==> src/rtl/dig6_disp_arb.sv <==
// Two-requester arbiter and scan scheduler for a 6-digit 7-segment display.
// Optional leading-zero blanking: define DIG6_LZB_EN.
module dig6_disp_arb #(
    parameter int SCAN_DIV    = 50000,
    parameter int HOLD_FRAMES = 16
) (
    input  logic        clk,
    input  logic        rst_n,
    input  logic [1:0]  req,
    input  logic [23:0] val0,
    input  logic [23:0] val1,
    input  logic [5:0]  dot0,
    input  logic [5:0]  dot1,
    output logic [1:0]  gnt,
    output logic [0:5]  sel,
    output logic [3:0]  dig,
    output logic        dot,
    output logic        frame_done
);
    localparam int PW = (SCAN_DIV > 1) ? $clog2(SCAN_DIV) : 1;
    localparam int HW = $clog2(HOLD_FRAMES + 1);
    localparam logic [PW-1:0] PS_MAX = PW'(SCAN_DIV - 1);
    localparam logic [HW-1:0] HOLD_LIM = HW'(HOLD_FRAMES);

    // Encoding doubles as the one-hot grant vector.
    typedef enum logic [1:0] {
        IDLE = 2'b00,
        OWN0 = 2'b01,
        OWN1 = 2'b10
    } state_t;

    logic [PW-1:0] ps_q, ps_d;
    logic [2:0]    c_q, c_d;
    state_t        state_q, state_d;
    logic          rr_q, rr_d;
    logic [HW-1:0] hold_q, hold_d;
    logic [23:0]   frame_q, frame_d;
    logic [5:0]    fdot_q, fdot_d;
    logic [5:0]    blank;
    logic          tick;
    logic          load;
    logic          lsel;

    assign tick       = (ps_q == PS_MAX);
    assign frame_done = tick && (c_q == 3'd5);
    assign gnt        = state_q;

    always_comb begin
        ps_d    = tick ? '0 : ps_q + PW'(1);
        c_d     = c_q;
        if (tick) c_d = (c_q == 3'd5) ? 3'd0 : c_q + 3'd1;
        state_d = state_q;
        rr_d    = rr_q;
        hold_d  = hold_q;
        load    = 1'b0;
        lsel    = 1'b0;
        if (frame_done) begin
            unique case (state_q)
                IDLE: begin
                    if (req != 2'b00) begin
                        lsel = (req == 2'b11) ? rr_q : req[1];
                        load = 1'b1;
                        state_d = lsel ? OWN1 : OWN0;
                        hold_d = '0;
                        rr_d = ~lsel;
                    end
                end
                OWN0, OWN1: begin
                    lsel = (state_q == OWN1);
                    if (hold_q + HW'(1) < HOLD_LIM) begin
                        load = 1'b1;
                        hold_d = hold_q + HW'(1);
                    end else if (req[~lsel]) begin
                        lsel = ~lsel;
                        load = 1'b1;
                        state_d = lsel ? OWN1 : OWN0;
                        hold_d = '0;
                        rr_d = ~lsel;
                    end else if (req[lsel]) begin
                        load = 1'b1;
                    end else begin
                        state_d = IDLE;
                    end
                end
                default: state_d = IDLE;
            endcase
        end
        frame_d = frame_q;
        fdot_d  = fdot_q;
        if (load) begin
            frame_d = lsel ? val1 : val0;
            fdot_d  = lsel ? dot1 : dot0;
        end
    end

`ifdef DIG6_LZB_EN
    logic [5:0] blank_q, blank_d;
    logic [5:0] lzb;
    logic       run;

    // A digit blanks only while every digit to its left is a bare zero.
    always_comb begin
        lzb = '0;
        run = 1'b1;
        for (int k = 0; k < 5; k++) begin
            run = run && (frame_d[23-4*k -: 4] == 4'h0) && !fdot_d[k];
            lzb[k] = run;
        end
        blank_d = load ? lzb : blank_q;
    end

    always_ff @(posedge clk or negedge rst_n) begin
        if (!rst_n) blank_q <= '0;
        else        blank_q <= blank_d;
    end

    assign blank = blank_q;
`else
    assign blank = 6'b0;
`endif

    always_comb begin
        sel = 6'b111111;
        dig = 4'h0;
        dot = 1'b0;
        if (state_q != IDLE) begin
            for (int k = 0; k < 6; k++) begin
                if (c_q == 3'(k)) begin
                    sel[k] = blank[k];
                    dig    = frame_q[23-4*k -: 4];
                    dot    = fdot_q[k];
                end
            end
        end
    end

    always_ff @(posedge clk or negedge rst_n) begin
        if (!rst_n) begin
            ps_q    <= '0;
            c_q     <= '0;
            state_q <= IDLE;
            rr_q    <= 1'b0;
            hold_q  <= '0;
            frame_q <= '0;
            fdot_q  <= '0;
        end else begin
            ps_q    <= ps_d;
            c_q     <= c_d;
            state_q <= state_d;
            rr_q    <= rr_d;
            hold_q  <= hold_d;
            frame_q <= frame_d;
            fdot_q  <= fdot_d;
        end
    end
endmodule

==> config.mk <==
export PLATFORM = ihp-sg13g2
export DESIGN_NAME = dig6_disp_arb
export DESIGN_NICKNAME = d
export VERILOG_FILES = /design/src/rtl/dig6_disp_arb.sv
export SDC_FILE = /design/constraint.sdc
export NUM_CORES = 1
export LEC_CHECK = 0
export ABC_AREA = 0
export BUFFER_PORTS_ARGS = -buffer_cell sg13g2_buf_2
export CAP_MARGIN = 20
export CORE_ASPECT_RATIO = 0.8
export CORE_UTILIZATION = 50
export CTS_BUF_LIST = sg13g2_buf_2
export DETAILED_ROUTE_END_ITERATION = 6
export PLACE_DENSITY = 0.74
export RECOVER_POWER = 25
export SLEW_MARGIN = 0
export SYNTH_ARGS = -nofsm -noshare
export SYNTH_HDL_FRONTEND = slang
export SYNTH_SLANG_ARGS = --single-unit
==> constraint.sdc <==
create_clock -name clk -period 4.4 [get_ports clk]
set_input_delay 1.32 -clock clk [delete_from_list [all_inputs] [get_ports clk]]
set_output_delay 1.32 -clock clk [all_outputs]
set_load 0.01 [all_outputs]
======== After elaboration in Yosys (flattened, before gate mapping) ========
Index checks and enable logic that the tools add are counted.
storage, ports and cells
  output and inout bits ................... 14
  word-level logic and storage cells ...... 95
  input bits .............................. 64
  RAM bits ................................ 0
  memories ................................ 0
  bits in registers ....................... 57
  ROM bits ................................ 0
  bits in latches ......................... 0
operators by class
  $lt $le $gt $ge ......................... 3
  bitwise gates (word level) .............. 2
  div/mod/pow operators ................... 0
  reduce and logical (&&, ||, !) cells .... 10
  shift-type cells ........................ 0
  eq/ne operators ......................... 14
  $mul .................................... 0
  muxes and demuxes ....................... 56
  add/sub/neg operators ................... 3
operators by type and width
  operator                                                                      number
  1-bit 2-to-1 mux                                                              30
  4-bit 2-to-1 mux                                                              7
  24-bit 2-to-1 mux                                                             1
  16-bit by 1-bit adder with 16-bit output, second input constant               1
  16-bit == test, second input constant                                         1
  16-bit 2-to-1 mux                                                             1
  5-bit 2-to-1 mux                                                              3
  2-bit 2-to-1 mux                                                              6
  6-bit 2-to-1 mux                                                              2
  5-bit case mux with 2 select lines                                            1
  4-bit AND reduction                                                           2
  3-bit by 2-bit == test with 1-bit output, second input constant               2
  3-bit == test, second input constant                                          2
  2-bit != test, second input constant                                          3
  3-bit != test, second input constant                                          2
  1-bit case mux with 2 select lines                                            3
  2-bit nonzero test                                                            3
  5-bit by 1-bit adder with 5-bit output, second input constant                 1
  5-bit less-than comparator, second input constant                             1
  5-bit AND reduction                                                           1
  2-bit == test, second input constant                                          2
  1-bit by 2-bit less-than comparator with 1-bit output, second input constant  2
  2-bit case mux with 2 select lines                                            1
  3-bit by 1-bit adder with 3-bit output, second input constant                 1
  other kinds (8)                                                               9

======== Logic depth before layout (Yosys ltp) ========
Gate-level depths: netlist of run 1.
  depth in word-level cells ............... 9
  depth in mapped cells ................... 8

======== Least setup slack after synthesis of run 1 ========
No wires, ideal clock.
  path type ............................... input-to-reg
  start ................................... input port req[0]
  end ..................................... register fdot_q[0]
  arrival time ............................ 2.286 ns
  stages .................................. 8
  path buffers ............................ 3
  setup slack ............................. 1.993 ns
  data required time ...................... 4.278 ns
  cells stage by stage .................... buf_1 nor2b_1 a21oi_1 nand3_1 buf_1 buf_1 mux2_1 mux2_1
on the way
  word-level cells in the longest chain between the ends .. 7
  elaborated cells on any way between the ends .. 19
  those cells by class .................... 1 x eq/ne; 17 x mux; 1 x reduce/logical
RTL lines
  item                                                                    RTL line  text
  from (decl)                                                             9         input logic [1:0] req,
  1-bit 2-to-1 mux, on equally long branches (3 in a row)                 73, 79
  1-bit 2-to-1 mux, on equally long branches                              70, 73
  1-bit case mux with 2 select lines or 1-bit 2-to-1 mux (tied branches)  58, 70
  1-bit 2-to-1 mux or 1-bit case mux with 2 select lines (tied branches)  57, 58
  6-bit 2-to-1 mux or 1-bit 2-to-1 mux (tied branches)                    92, 57
  to (signal assigned)                                                    153       fdot_q <= fdot_d;
  to (decl)                                                               38        logic [5:0] fdot_q, fdot_d;
Several ways; a longest one is shown, not always the timed one. The select of a mux whose other input is x is not followed.
A chain may end at the register's enable or synchronous reset.

======== Final worst setup path of run 1 ========
  start ................................... register c_q[0]
  end ..................................... output port sel[5] (netlist name)
on the way
  word-level cells in the longest chain between the ends .. 3
RTL lines
  item                    RTL line  text
  from (decl)             33        logic [2:0] c_q, c_d;
  from (signal assigned)  140       c_q <= '0;
  from (signal assigned)  148       c_q <= c_d;
  3-bit == test           128       if (c_q == 3'(k)) begin
  1-bit 2-to-1 mux        128
  6-bit 2-to-1 mux        126       if (state_q != IDLE) begin
  to (decl)               15        output logic [0:5] sel,
Every way passes these cells.

==> results.txt, run 1 <==
Signal arrival time at the worst endpoint: 1460 ps. The worst pin sits at a relative slew slack of 82.3%. The logs give 30 for the number of different library cells in the post-synthesis netlist and 24 for the site row count.

The biggest area contributor in the post-synthesis netlist is sg13g2_dfrbpq_1. The tools report the number of remaining DRC errors as 0. The final critical path takes up 63.2% of the cycle.

After legalization and detailed placement, the total HPWL measured 9230 um. After clock tree synthesis, the flow added hold-fix buffers numbering 0. In the final layout, the share of cells above drive strength 1 is 22.0%.

The number of inserted diodes is 0, and the number of routed nets with antenna violations is 0. The library cell used most frequently in the layout, excluding fill and tap cells, is sg13g2_buf_2. Wires add up to 11200 um. Setup repair after global routing left no endpoint under its margin. Synthesis produced a netlist with a net count of 364. The number of top-level design ports is 78. On the final layout, the worst clock skew is 15.4 ps. The class of the worst hold path was flop to flop. Setup violations remaining at the end of the flow were counted as 0.

Of the total power, the clock network draws 15.5%. The number of cells on the worst reg-to-reg path is 7. The synthesized design devotes to its leading area cell type 47.9% of total area. The first-pass GRT wire length came out at 17500 um. The first-pass iteration count of the detailed router was 4. In this run the cell area of the synthesized design comes to 5730 sq um.

The total track usage is 7.62%, and the final setup slack of the worst path is 1620 ps. The clock reaches the later pin of the worst-skew pair after 270 ps. Following the worst setup path forward leads to its endpoint at sel[5]. In the layout the commonest cells are sg13g2_buf_2 (85), sg13g2_mux2_1 (70), sg13g2_dfrbpq_1 (56), sg13g2_nor2_1 (27), sg13g2_buf_1 (27). The logs give 2621 for the via count of the first global-routing pass and 1 for the number of warnings issued by yosys.

Combinational logic is responsible for 7.3% of the overall power. A synthesized cell averages 19.1 sq um. For this configuration, the core starts out at a cell density of 53.1%.

The clock passes through at most 2 buffers. The origin of the critical flop-to-flop path was c_q[0]. By area the synthesized netlist is led by sg13g2_dfrbpq_1 (48%), sg13g2_mux2_1 (22%), sg13g2_nor2_1 (3.3%), sg13g2_a21oi_1 (2.5%), sg13g2_xnor2_1 (2.5%).

The power spent charging and discharging nets was 131 uW. STA classifies the critical path endpoint as an output port. The tools report the total count of hold-check failures in the final report as 0. The tree is rooted in a sg13g2_buf_2. The tools report the via count as 2441. Derived from the worst setup path, the maximum achievable clock frequency is 0.360 GHz.

Buffers added to address setup during post-CTS repair amount to 0. The endpoint identified for the worst register-to-register timing path is fdot_q[4]. For the synthesized instance count, the log shows 300. Counting every sink on the clock net gives 56. The run gives 1590 ps as the placement-stage worst setup slack. The run gives 0 as the max-fanout violation count. The tool flagged a number of max-cap violations equal to 0.

At the end of routability-driven placement, the weighted congestion stood at 0.561. Sequential elements use 47.9% of the synthesized area. The startpoint class of the critical path is a flop.

The cell-internal power is 768 uW, and the peak supply drop is 1.62 mV. For the number of violations reported at the end of detailed-routing iteration 0, the log shows 146. Start point of the critical path: c_q[0].

The tools report the data required time of the worst path as 3080 ps. The die is 155 um wide. The core region is 10800 sq um. The run finished with clean final reports.

Transition at the pin with the smallest max-transition slack: 444 ps. Of the total power, the share spent switching nets is 14.6%. In this run the vertical extent of the chip is 131 um.

The count of H-tree levels built during CTS was 3; the well-tap cell count was 0. For the maximum number of pins on one net before global-route repair, the log shows 9. The worst setup path is of the flop to output port kind. TritonCTS built the clock tree. The number of buffers added on ports came out at 77. In this run, CTS created clock tree buffers numbering 9.

Subtracting the final worst setup slack from the clock period gives 2780 ps. In this run, flip-flops and latches consume 77.2% of the power. The setup check on the worst reg-to-reg path leaves a slack of 2180 ps. After clock tree synthesis, the clock-pin slew on the worst setup and hold paths is 70 ps. The run gives 0 as the number of antenna violations at the first check in global routing. The leakage dissipation was 0.304 uW; the number of slew-limit violations in the final report was 0. Dividing the detail-routed via count by the number of cells gives 6.16.

The number of nets in the finished design is 462, and the synthesis-to-finish area growth is 13.9%. The power density over the cells was 138 nW/um^2. The flip-flop and latch count after synthesis was 56; the detailed-route wire length per cell was 28.3 um. Measured on the finished design, the core utilization comes to 60.5%.

For the total die area, the log shows 20200 sq um. The logs give 0 for the global-route congestion overflow total and 0 ps for the sum of negative setup slack. After filler insertion, the fill cell instance count of the layout stands at 549. Along the worst path, the maximum fanout reaches 7.

The number of gates resized after CTS is 0.
[logic make-up (layout without fill, tap and decap cells)]
kind of cell | after synthesis | after routing | share of synthesized area, %
flops | 56 | 56 | 47.9
buf+inv | 26 | 122 | 3.83
mux | 71 | 71 | 22.8
simple gates | 95 | 95 | 15.2
xor+xnor | 16 | 16 | 4.05
compound gates | 36 | 36 | 6.20
[cells in the mapped netlist (all sizes together)]
library cell,number
a22oi,7
nand3,11
and3,1
o21ai,10
nor2b,4
and2,4
a221oi,3
xnor2,10
nand2,17
nor4,4
and4,3
nor3,5
inv,10
or3,1
mux2,70
nand2b,3
xor2,6
a21oi,16
or2,2
dfrbpq,56
nand4,9
nor2,27
or4,3
nand3b,1
mux4,1
buf,16
[per-stage QoR]
stage | total power [uW] | cell area [sq um] | hold slack [ps] | instances
after CTS | 903 | 6530 | 309 | 396
final | 899 | 6530 | 304 | 396
after global placement | 771 | 6450 | 281 | 387
after detailed placement | 773 | 6450 | 289 | 387
after global routing | 927 | 6530 | 328 | 396
after floorplan | 738 | 5730 | 269 | 300
[flip-flops by register name, indices dropped and copies added, names as in the netlist]
name / cells
ps_q: 16
frame_q: 24
rr_q: 1
gnt: 2
hold_q: 4
fdot_q: 6
c_q: 3
[worst max-delay path, stage by stage, from the launching register on]
cell             delay (ps)
sg13g2_dfrbpq_1         250
sg13g2_buf_1            160
sg13g2_buf_1            210
sg13g2_nand3b_1         310
sg13g2_or2_1            190
sg13g2_buf_2             90
[power by group through the flow]
stage | clock network (uW) | logic, uW | registers (uW)
2_1_floorplan | 0 | 33.3 | 705
3_3_place_gp | 0 | 63.3 | 707
3_5_place_dp | 0 | 65.4 | 707
4_1_cts | 144 | 65.4 | 693
5_1_grt | 162 | 71.4 | 693
6_report | 140 | 65.6 | 694
[worst min path at each step]
stage	start	end	slack, ps	cells after the start
2_1_floorplan	ps_q[1]	ps_q[1]	270	1
4_1_cts	ps_q[1]	ps_q[1]	310	1
5_1_grt	ps_q[3]	ps_q[3]	330	1
3_5_place_dp	ps_q[1]	ps_q[1]	290	1
3_3_place_gp	ps_q[1]	ps_q[1]	280	1
6_report	ps_q[7]	ps_q[7]	300	1
[per-layer routing]
layer   vias to the layer above  track usage [%]  wire length, um
Metal5                        -                0                0
Metal4                        0                0              193
Metal3                       36             12.7             5220
Metal2                     1093             18.3             5800
Metal1                     1312                -                -
[cell type report]
cell class	count	area (sq um)	share of cell area [%]
repair buffers	103	885	13.6
clock buffers	9	81.6	1.25
flip-flops and latches	56	2740	42.0
multi-input cells	218	2760	42.3
inverters	10	54.4	0.834
No activity file was read; power rests on OpenSTA's default activity.
==> inputs of run 2 (changes only) <==
Settings changed: PLACE_DENSITY 0.74 to 0.77.
Clock period 4.4 ns to 2.4 ns, I/O delays scaled along.
==> run 2 against run 1 <==
  * Highest routed layer is now Metal5
  * Worst setup slack got worse by 1300 ps
  * Sequential cell count unchanged
  * Register-to-register slack lost 1800 ps
==> results.txt, run 2 (synthesis gave the netlist of run 1 again) <==
First-pass iteration count of the detailed router: 4 (unchanged). For the top achievable clock speed, the log shows 0.481 GHz. The logs give 2770 sq um (+0.13%) for the area taken by multi-input logic gates and 7.38% (-0.24 points) for the total track usage. The global-route congestion overflow total is 0 (unchanged). For the via count, the log shows 2497 (+2.3%). The sum of routed wire segments on Metal2 is 5530 um (-4.7%), and the power density over the cells is 250 nW/um^2 (+81%).

The tree is rooted in a sg13g2_buf_2. Leaving out fill and tap cells, the most frequent cells in the layout are sg13g2_buf_2 (87), sg13g2_mux2_1 (70), sg13g2_dfrbpq_1 (56), sg13g2_buf_1 (28), sg13g2_nor2_1 (26). The storage element area is 2740 sq um (unchanged), and the via count of the first global-routing pass is 2674 (+2.0%).

The number of routed nets with antenna violations is 0 (unchanged). TritonCTS built the clock tree. For the placed wire-length estimate, the log shows 8760 um (-5.1%). The number of violations reported at the end of detailed-routing iteration 0 is 116 (-21%), and the time the worst path needs with I/O delays and setup is 2080 ps. The max-fanout violation count came out at 0 (unchanged). The signal arrival time at the worst endpoint was 1360 ps (-100 ps). The run gives 78 (unchanged) as the number of top-level design ports. The detailed-route vias per instance was 6.23 (+1.0%). Most frequent cell on the critical path: sg13g2_buf_2. STA classifies the critical path endpoint as an output port. The leakage dissipation was 0.299 uW (-1.5%); the peak fanout along the critical path was 8 (+1).

The run gives 323 ps (-1300 ps) as the final setup slack of the worst path. In this run the worst hold path is classified as flop to flop. The detailed-route wire length per cell came out at 26.8 um (-5.4%).

The largest individual stage delay along the critical path comes from the cell sg13g2_dfrbpq_1. The tools report the maximum number of pins on one net before global-route repair as 9 (unchanged). Setup repair after global routing left no endpoint under its margin.

The clock buffer count from CTS was 9 (unchanged); the first-pass GRT wire length was 17100 um (-2.1%). The height of the die works out to 131 um (unchanged). Counting flops per register, the top entry is frame_q. The total wirelength of the detailed-routed design was 10700 um (-4.2%); the worst hold slack across all endpoints was 309 ps (+4.90 ps). The max-capacitance violation count was 0 (unchanged); the site row count was 24 (unchanged). The logs give 270 ps (about the same) for the clock network latency to the later pin of the worst-skew pair and 10800 sq um (unchanged) for the core box area.

The logs give 4.25 ps (-11.2 ps) for the worst clock skew and 467 (+1.1%) for the number of nets in the finished design. Number of remaining DRC errors: 0 (unchanged). The data required time of the worst path was 1680 ps (-1400 ps); the peak supply drop was 2.63 mV (+62%). The number of buffers inserted to repair setup after CTS was 0 (unchanged). The post-cts hold buffer count was 0 (unchanged); the transition at the pin with the smallest max-transition slack was 466 ps (+21.9 ps). The run gives 0 (unchanged) as the number of gates resized after CTS. The delay contributed by the slowest stage of the critical path was 270 ps (-40 ps); the final estimated routing congestion in global placement was 0.536 (-4.3%). The run gives 253 ps (-1330 ps) as the placement-stage worst setup slack. The share of the clock period used by the worst path is 86.5%, and the total count of hold-check failures in the final report is 0 (unchanged). The tools report the sum of negative setup slack as 0 ps (unchanged). For the worst-case headroom to the max-slew limit, the log shows 81.4% (-0.87 points).

The run gives 0 (unchanged) as the number of setup violations in the final report. Compared with the post-synthesis result, the final layout area differs by 15.1%. The layout cell share with drive strength beyond 1 was 22.9% (+0.97 points); the number of slew-limit violations in the final report was 0 (unchanged).

The setup path with the least slack is of type flop to output port. The total length of routed Metal4 wires is 145 um (-25%). The critical path goes through buf_2 -> buf_1 -> mux2_1 -> a22oi_1 -> nor2_1 -> buf_2.

The clock-pin slew on the worst setup and hold paths was 80 ps (about the same). The flip-flop count of the largest register, all copies and words added works out to 24 (unchanged). The number of buffers added on ports works out to 77 (unchanged).

For the count of clock tree sinks, the log shows 56 (unchanged). The final-layout fill cell count was 552 (+0.55%). The run gives 0 (unchanged) as the well-tap cell count.

The most common library cell in the layout ignoring fill and taps is sg13g2_buf_2. The run gives 1650 uW (+83%) as the post-layout total power. The largest registers in the layout are frame_q: 24 flops, ps_q: 16 flops, fdot_q: 6 flops. The die outline width is 155 um (unchanged). The worst setup path is launched from a flop. The logs give 0 (unchanged) for the number of antenna violations at the first check in global routing and 5040 um (-3.4%) for the wire length on Metal3. The count of H-tree levels built during CTS was 3 (unchanged). The number of buffers on the longest clock path was 2 (unchanged); the effective utilization at floorplan was 53.1% (unchanged).

For the number of inserted diodes, the log shows 0 (unchanged). The flow ran to the end, and the final reports show no timing, DRC or antenna violations. The total die area was 20200 sq um (unchanged).
run 2: cell types whose count changed in the layout (fill, tap and decap cells not counted), sizes merged:
cell,previous run,this run
buf,112,117
run 2: worst paths after layout:
kind,cells past startpoint,start,end,slack (ps)
max in group asynchronous,3,rst_n,fdot_q[5],1160
setup / recovery,6,c_q[0],dig[1],320
hold reg to reg,1,ps_q[7],ps_q[7],310
setup reg to reg,7,ps_q[0],frame_q[13],390
min in group asynchronous,1,rst_n,frame_q[22],710
hold / removal,1,ps_q[7],ps_q[7],310
run 2: report_power, final:
| part | internal (uW) | switching (uW) |
|---|---|---|
| Combinational | 74.7 | 44.3 |
| Sequential | 1260 | 12.7 |
| Clock | 74.6 | 182 |
| Total | 1410 | 239 |
run 2: final cells by class:
type	instances	area share (%)
Multi-Input combinational cell	218	42.0
Sequential cell	56	41.6
Clock buffer	9	1.24
Inverter	10	0.825
Timing Repair Buffer	108	14.4
run 2: through the flow:
| stage | cell area [sq um] | util, % | instances |
|---|---|---|---|
| 4_1_cts | 6600 | 61.1 | 401 |
| 2_1_floorplan | 5730 | - | 300 |
| 5_1_grt | 6600 | 61.1 | 401 |
| 3_3_place_gp | 6510 | 60.3 | 391 |
| 3_5_place_dp | 6520 | 60.3 | 392 |
| 6_report | 6600 | 61.1 | 401 |
run 2: critical path, delay by kind of cell (launching register included):
family	cells	cell delay, ps
buffers and inverters	3	490
flip-flops	1	270
AND/OR/NAND/NOR	1	50
AO/OA/AOI/OAI	1	80
multiplexers	1	200
run 2: layer usage:
| metal | share of wire (%) | GRT usage, % | up-vias |
|---|---|---|---|
| Metal3 | 47 | 12.6 | 48 |
| Metal4 | 1.3 | 0 | 4 |
| Metal5 | 0.28 | 0 | - |
| Metal2 | 51 | 17.3 | 1127 |
| Metal1 | - | - | 1318 |
==> inputs of run 3 (changes only) <==
Settings changed: CELL_PAD_IN_SITES_DETAIL_PLACEMENT set to 1, CELL_PAD_IN_SITES_GLOBAL_PLACEMENT set to 2, CORE_UTILIZATION 50 to 34, PLACE_DENSITY 0.77 to 0.78.
Clock period 2.4 ns to 1.7 ns, I/O delays scaled along.
==> run 3 against run 2 <==
  * Sequential share of layout area shrank 1.7 points
  * Die area grew 35%
  * Routed wire length grew 18%
  * Global-route usage shrank 1.0 points
==> results.txt, run 3 (synthesis gave the netlist of run 1 again) <==
For the number of remaining DRC errors, the log shows 0 (unchanged). The worst-case headroom to the max-slew limit was 88.2% (+6.8 points); the number of inserted diodes was 0 (unchanged). The detailed-route vias per instance was 6.15 (-1.2%).

The placement-stage worst setup slack is 32.1 ps (-221 ps). Clock buffer count from CTS: 9 (unchanged). The global-route congestion overflow total came out at 0 (unchanged).

For the effective utilization at floorplan, the log shows 35.0% (-18 points). Data required time of the worst path: 1190 ps (-490 ps). The tools report the count of clock tree sinks as 56 (unchanged). The maximum number of pins on one net before global-route repair is 9 (unchanged). Setup repair after global routing could not meet its margin everywhere. Fraction of power spent switching nets: 15.3% (+0.83 points). The logs give 360 uW (+51%) for the power spent charging and discharging nets and 27200 sq um (+35%) for the total die area. The run gives 30 (+25%) as the site row count.

The placed wire-length estimate came out at 9960 um (+14%). The final instance count without filler cells came out at 422 (+5.2%). Counting I/O delays and the setup requirement, the final critical path takes 1680 ps.

The tools report the leakage dissipation as 0.594 uW (+99%). The die outline width was 180 um (+16%); the standard cell area after detailed placement was 6580 sq um (+1.0%). The core box area came out at 16400 sq um (+52%). Total count of hold-check failures in the final report: 0 (unchanged). The number of buffers on the longest clock path is 2 (unchanged). The worst setup path is captured at an output port.

The total track usage was 6.35% (-1.0 points). In the layout the commonest cells are sg13g2_buf_2 (93), sg13g2_mux2_1 (70), sg13g2_dfrbpq_1 (49), sg13g2_buf_1 (35), sg13g2_nor2_1 (22). The run gives 9.57 ps (+5.32 ps) as the worst clock skew. For the first-pass iteration count of the detailed router, the log shows 4 (unchanged). For the final setup slack of the worst path, the log shows 21.2 ps (-302 ps).

The number of buffers added on ports is 77 (unchanged), and the final estimated routing congestion in global placement is 0.521 (-2.9%). For the number of top-level design ports, the log shows 78 (unchanged). The power share of the combinational group was 7.4% (+0.2 points). The synthesis-to-finish area growth came out at 20.6%. Clock-pin slew on the worst setup and hold paths: 80 ps (about the same).

Sum of negative setup slack: 0 ps (unchanged). The number of nets in the finished design was 488 (+4.5%). The power share of the sequential group was 76.3% (-0.9 points). The run gives 1990 uW (+41%) as the cell-internal power. Leaving out fill and tap cells, the most frequent cell in the layout is sg13g2_buf_2.

The tools report the clock network latency to the later pin of the worst-skew pair as 280 ps (about the same). The cell depth of the worst flop-to-flop path came out at 8 (+1). The register with the most flip-flops in the final layout is frame_q.

The tools report the peak supply drop as 4.76 mV (+81%). STA classifies the critical path startpoint as a flop. Max-capacitance violation count: 0 (unchanged). The layout cell share with drive strength beyond 1 is 29.6% (+6.7 points), and the flip-flop count of the largest register, all copies and words added is 24 (unchanged). The run gives 0 (unchanged) as the number of antenna violations at the first check in global routing. TritonCTS built the clock tree. The well-tap cell count was 0 (unchanged).

The number of slew-limit violations in the final report is 0 (unchanged), and the number of setup violations in the final report is 0 (unchanged). The run finished with clean final reports. Peak fanout along the critical path: 5 (-3).

The run gives 6910 sq um (+4.8%) as the cell area after layout. In this run the worst hold path is classified as flop to flop. The total wirelength of the detailed-routed design was 12700 um (+18%); the count of H-tree levels built during CTS was 3 (unchanged). Top achievable clock speed: 0.596 GHz. The buffer type at the clock tree root is sg13g2_buf_2. The critical path is of the flop to output port type. For the via count of the first global-routing pass, the log shows 2823 (+5.6%). The run gives 308 ps (-1.08 ps) as the worst hold slack across all endpoints.

The signal arrival time at the worst endpoint came out at 1170 ps (-190 ps). The largest registers in the layout are frame_q: 24 flops, ps_q: 16 flops, fdot_q: 6 flops. The max-fanout violation count was 0 (unchanged); the instance count after placement with tap cells included was 398 (+1.5%).

The height of the die came out at 151 um (+16%). The depth of the worst hold-timing path works out to 1 (unchanged). The logs give 2595 (+3.9%) for the via count and 16.3% (+0.7 points) for the share of power burned in the clock network.

The number of routed nets with antenna violations was 0 (unchanged); the share of the clock period used by the worst path was 98.8%. Power density over the cells: 340 nW/um^2 (+36%). Detailed-route wire length per cell: 30.1 um (+12%). The number of violations reported at the end of detailed-routing iteration 0 was 132 (+14%); the transition at the pin with the smallest max-transition slack was 296 ps (-170 ps). The first-pass GRT wire length was 19400 um (+13%).
[run 3: changes by cell type in the layout (fill, tap and decap cells not counted), sizes merged]
cell  delta
buf     +21
[run 3: power groups by stage]
stage / combinational, uW / clock (uW) / sequential (uW)
floorplan: 86.1 / 0 / 1820
global placement: 170 / 0 / 1830
detailed placement: 175 / 0 / 1830
CTS: 176 / 391 / 1790
global route: 191 / 441 / 1790
finish: 173 / 383 / 1790
[run 3: repair_timing]
| item | in CTS | in global routing |
|---|---|---|
| hold endpoints to repair | 0 | 0 |
| setup buffers | 4 | 11 |
| gates resized for setup | 24 | 11 |
| endpoints found under the setup margin | 7 | 9 |
| hold buffers | 0 | 0 |
| pin swaps | 3 | 11 |
[run 3: layout make-up]
class	instances	area, sq um
fill	1126	9470
timing repair buffer	129	1210
multi-input combinational	218	2810
inverter	10	58.1
sequential	56	2760
clock buffer	9	81.6
[run 3: path summary, 6_finish.rpt]
kind / from / to / slack, ps
worst max-delay path: c_q[2] / dig[2] / 20
worst min-delay path: ps_q[1] / ps_q[1] / 310
worst max register to register: ps_q[12] / frame_q[3] / 210
worst min register to register: ps_q[1] / ps_q[1] / 310
max in group asynchronous: rst_n / ps_q[8] / 650
min in group asynchronous: rst_n / frame_q[20] / 530
[run 3: metrics by stage]
stage | utilization, % | power (uW)
finish | 42.2 | 2350
floorplan | - | 1910
CTS | 41.4 | 2360
global placement | 40.2 | 2000
global route | 42.2 | 2420
detailed placement | 40.2 | 2000
[run 3: worst max-delay path, stage by stage, from the launching register on]
cell             delay, ps
sg13g2_dfrbpq_2        230
sg13g2_buf_8            80
sg13g2_nor2b_2         170
sg13g2_a221oi_1        100
sg13g2_a21oi_1          90
sg13g2_a21oi_1          50
sg13g2_nor2_1           80
sg13g2_buf_2           100
[run 3: routing by layer]
metal,part of all wire (%),routed length (um),vias up,global-route usage (%)
Metal2,54,6820,1189,16.1
Metal5,0.016,2,-,0
Metal4,1.3,160,2,0
Metal1,-,-,1366,-
Metal3,45,5720,38,10.1
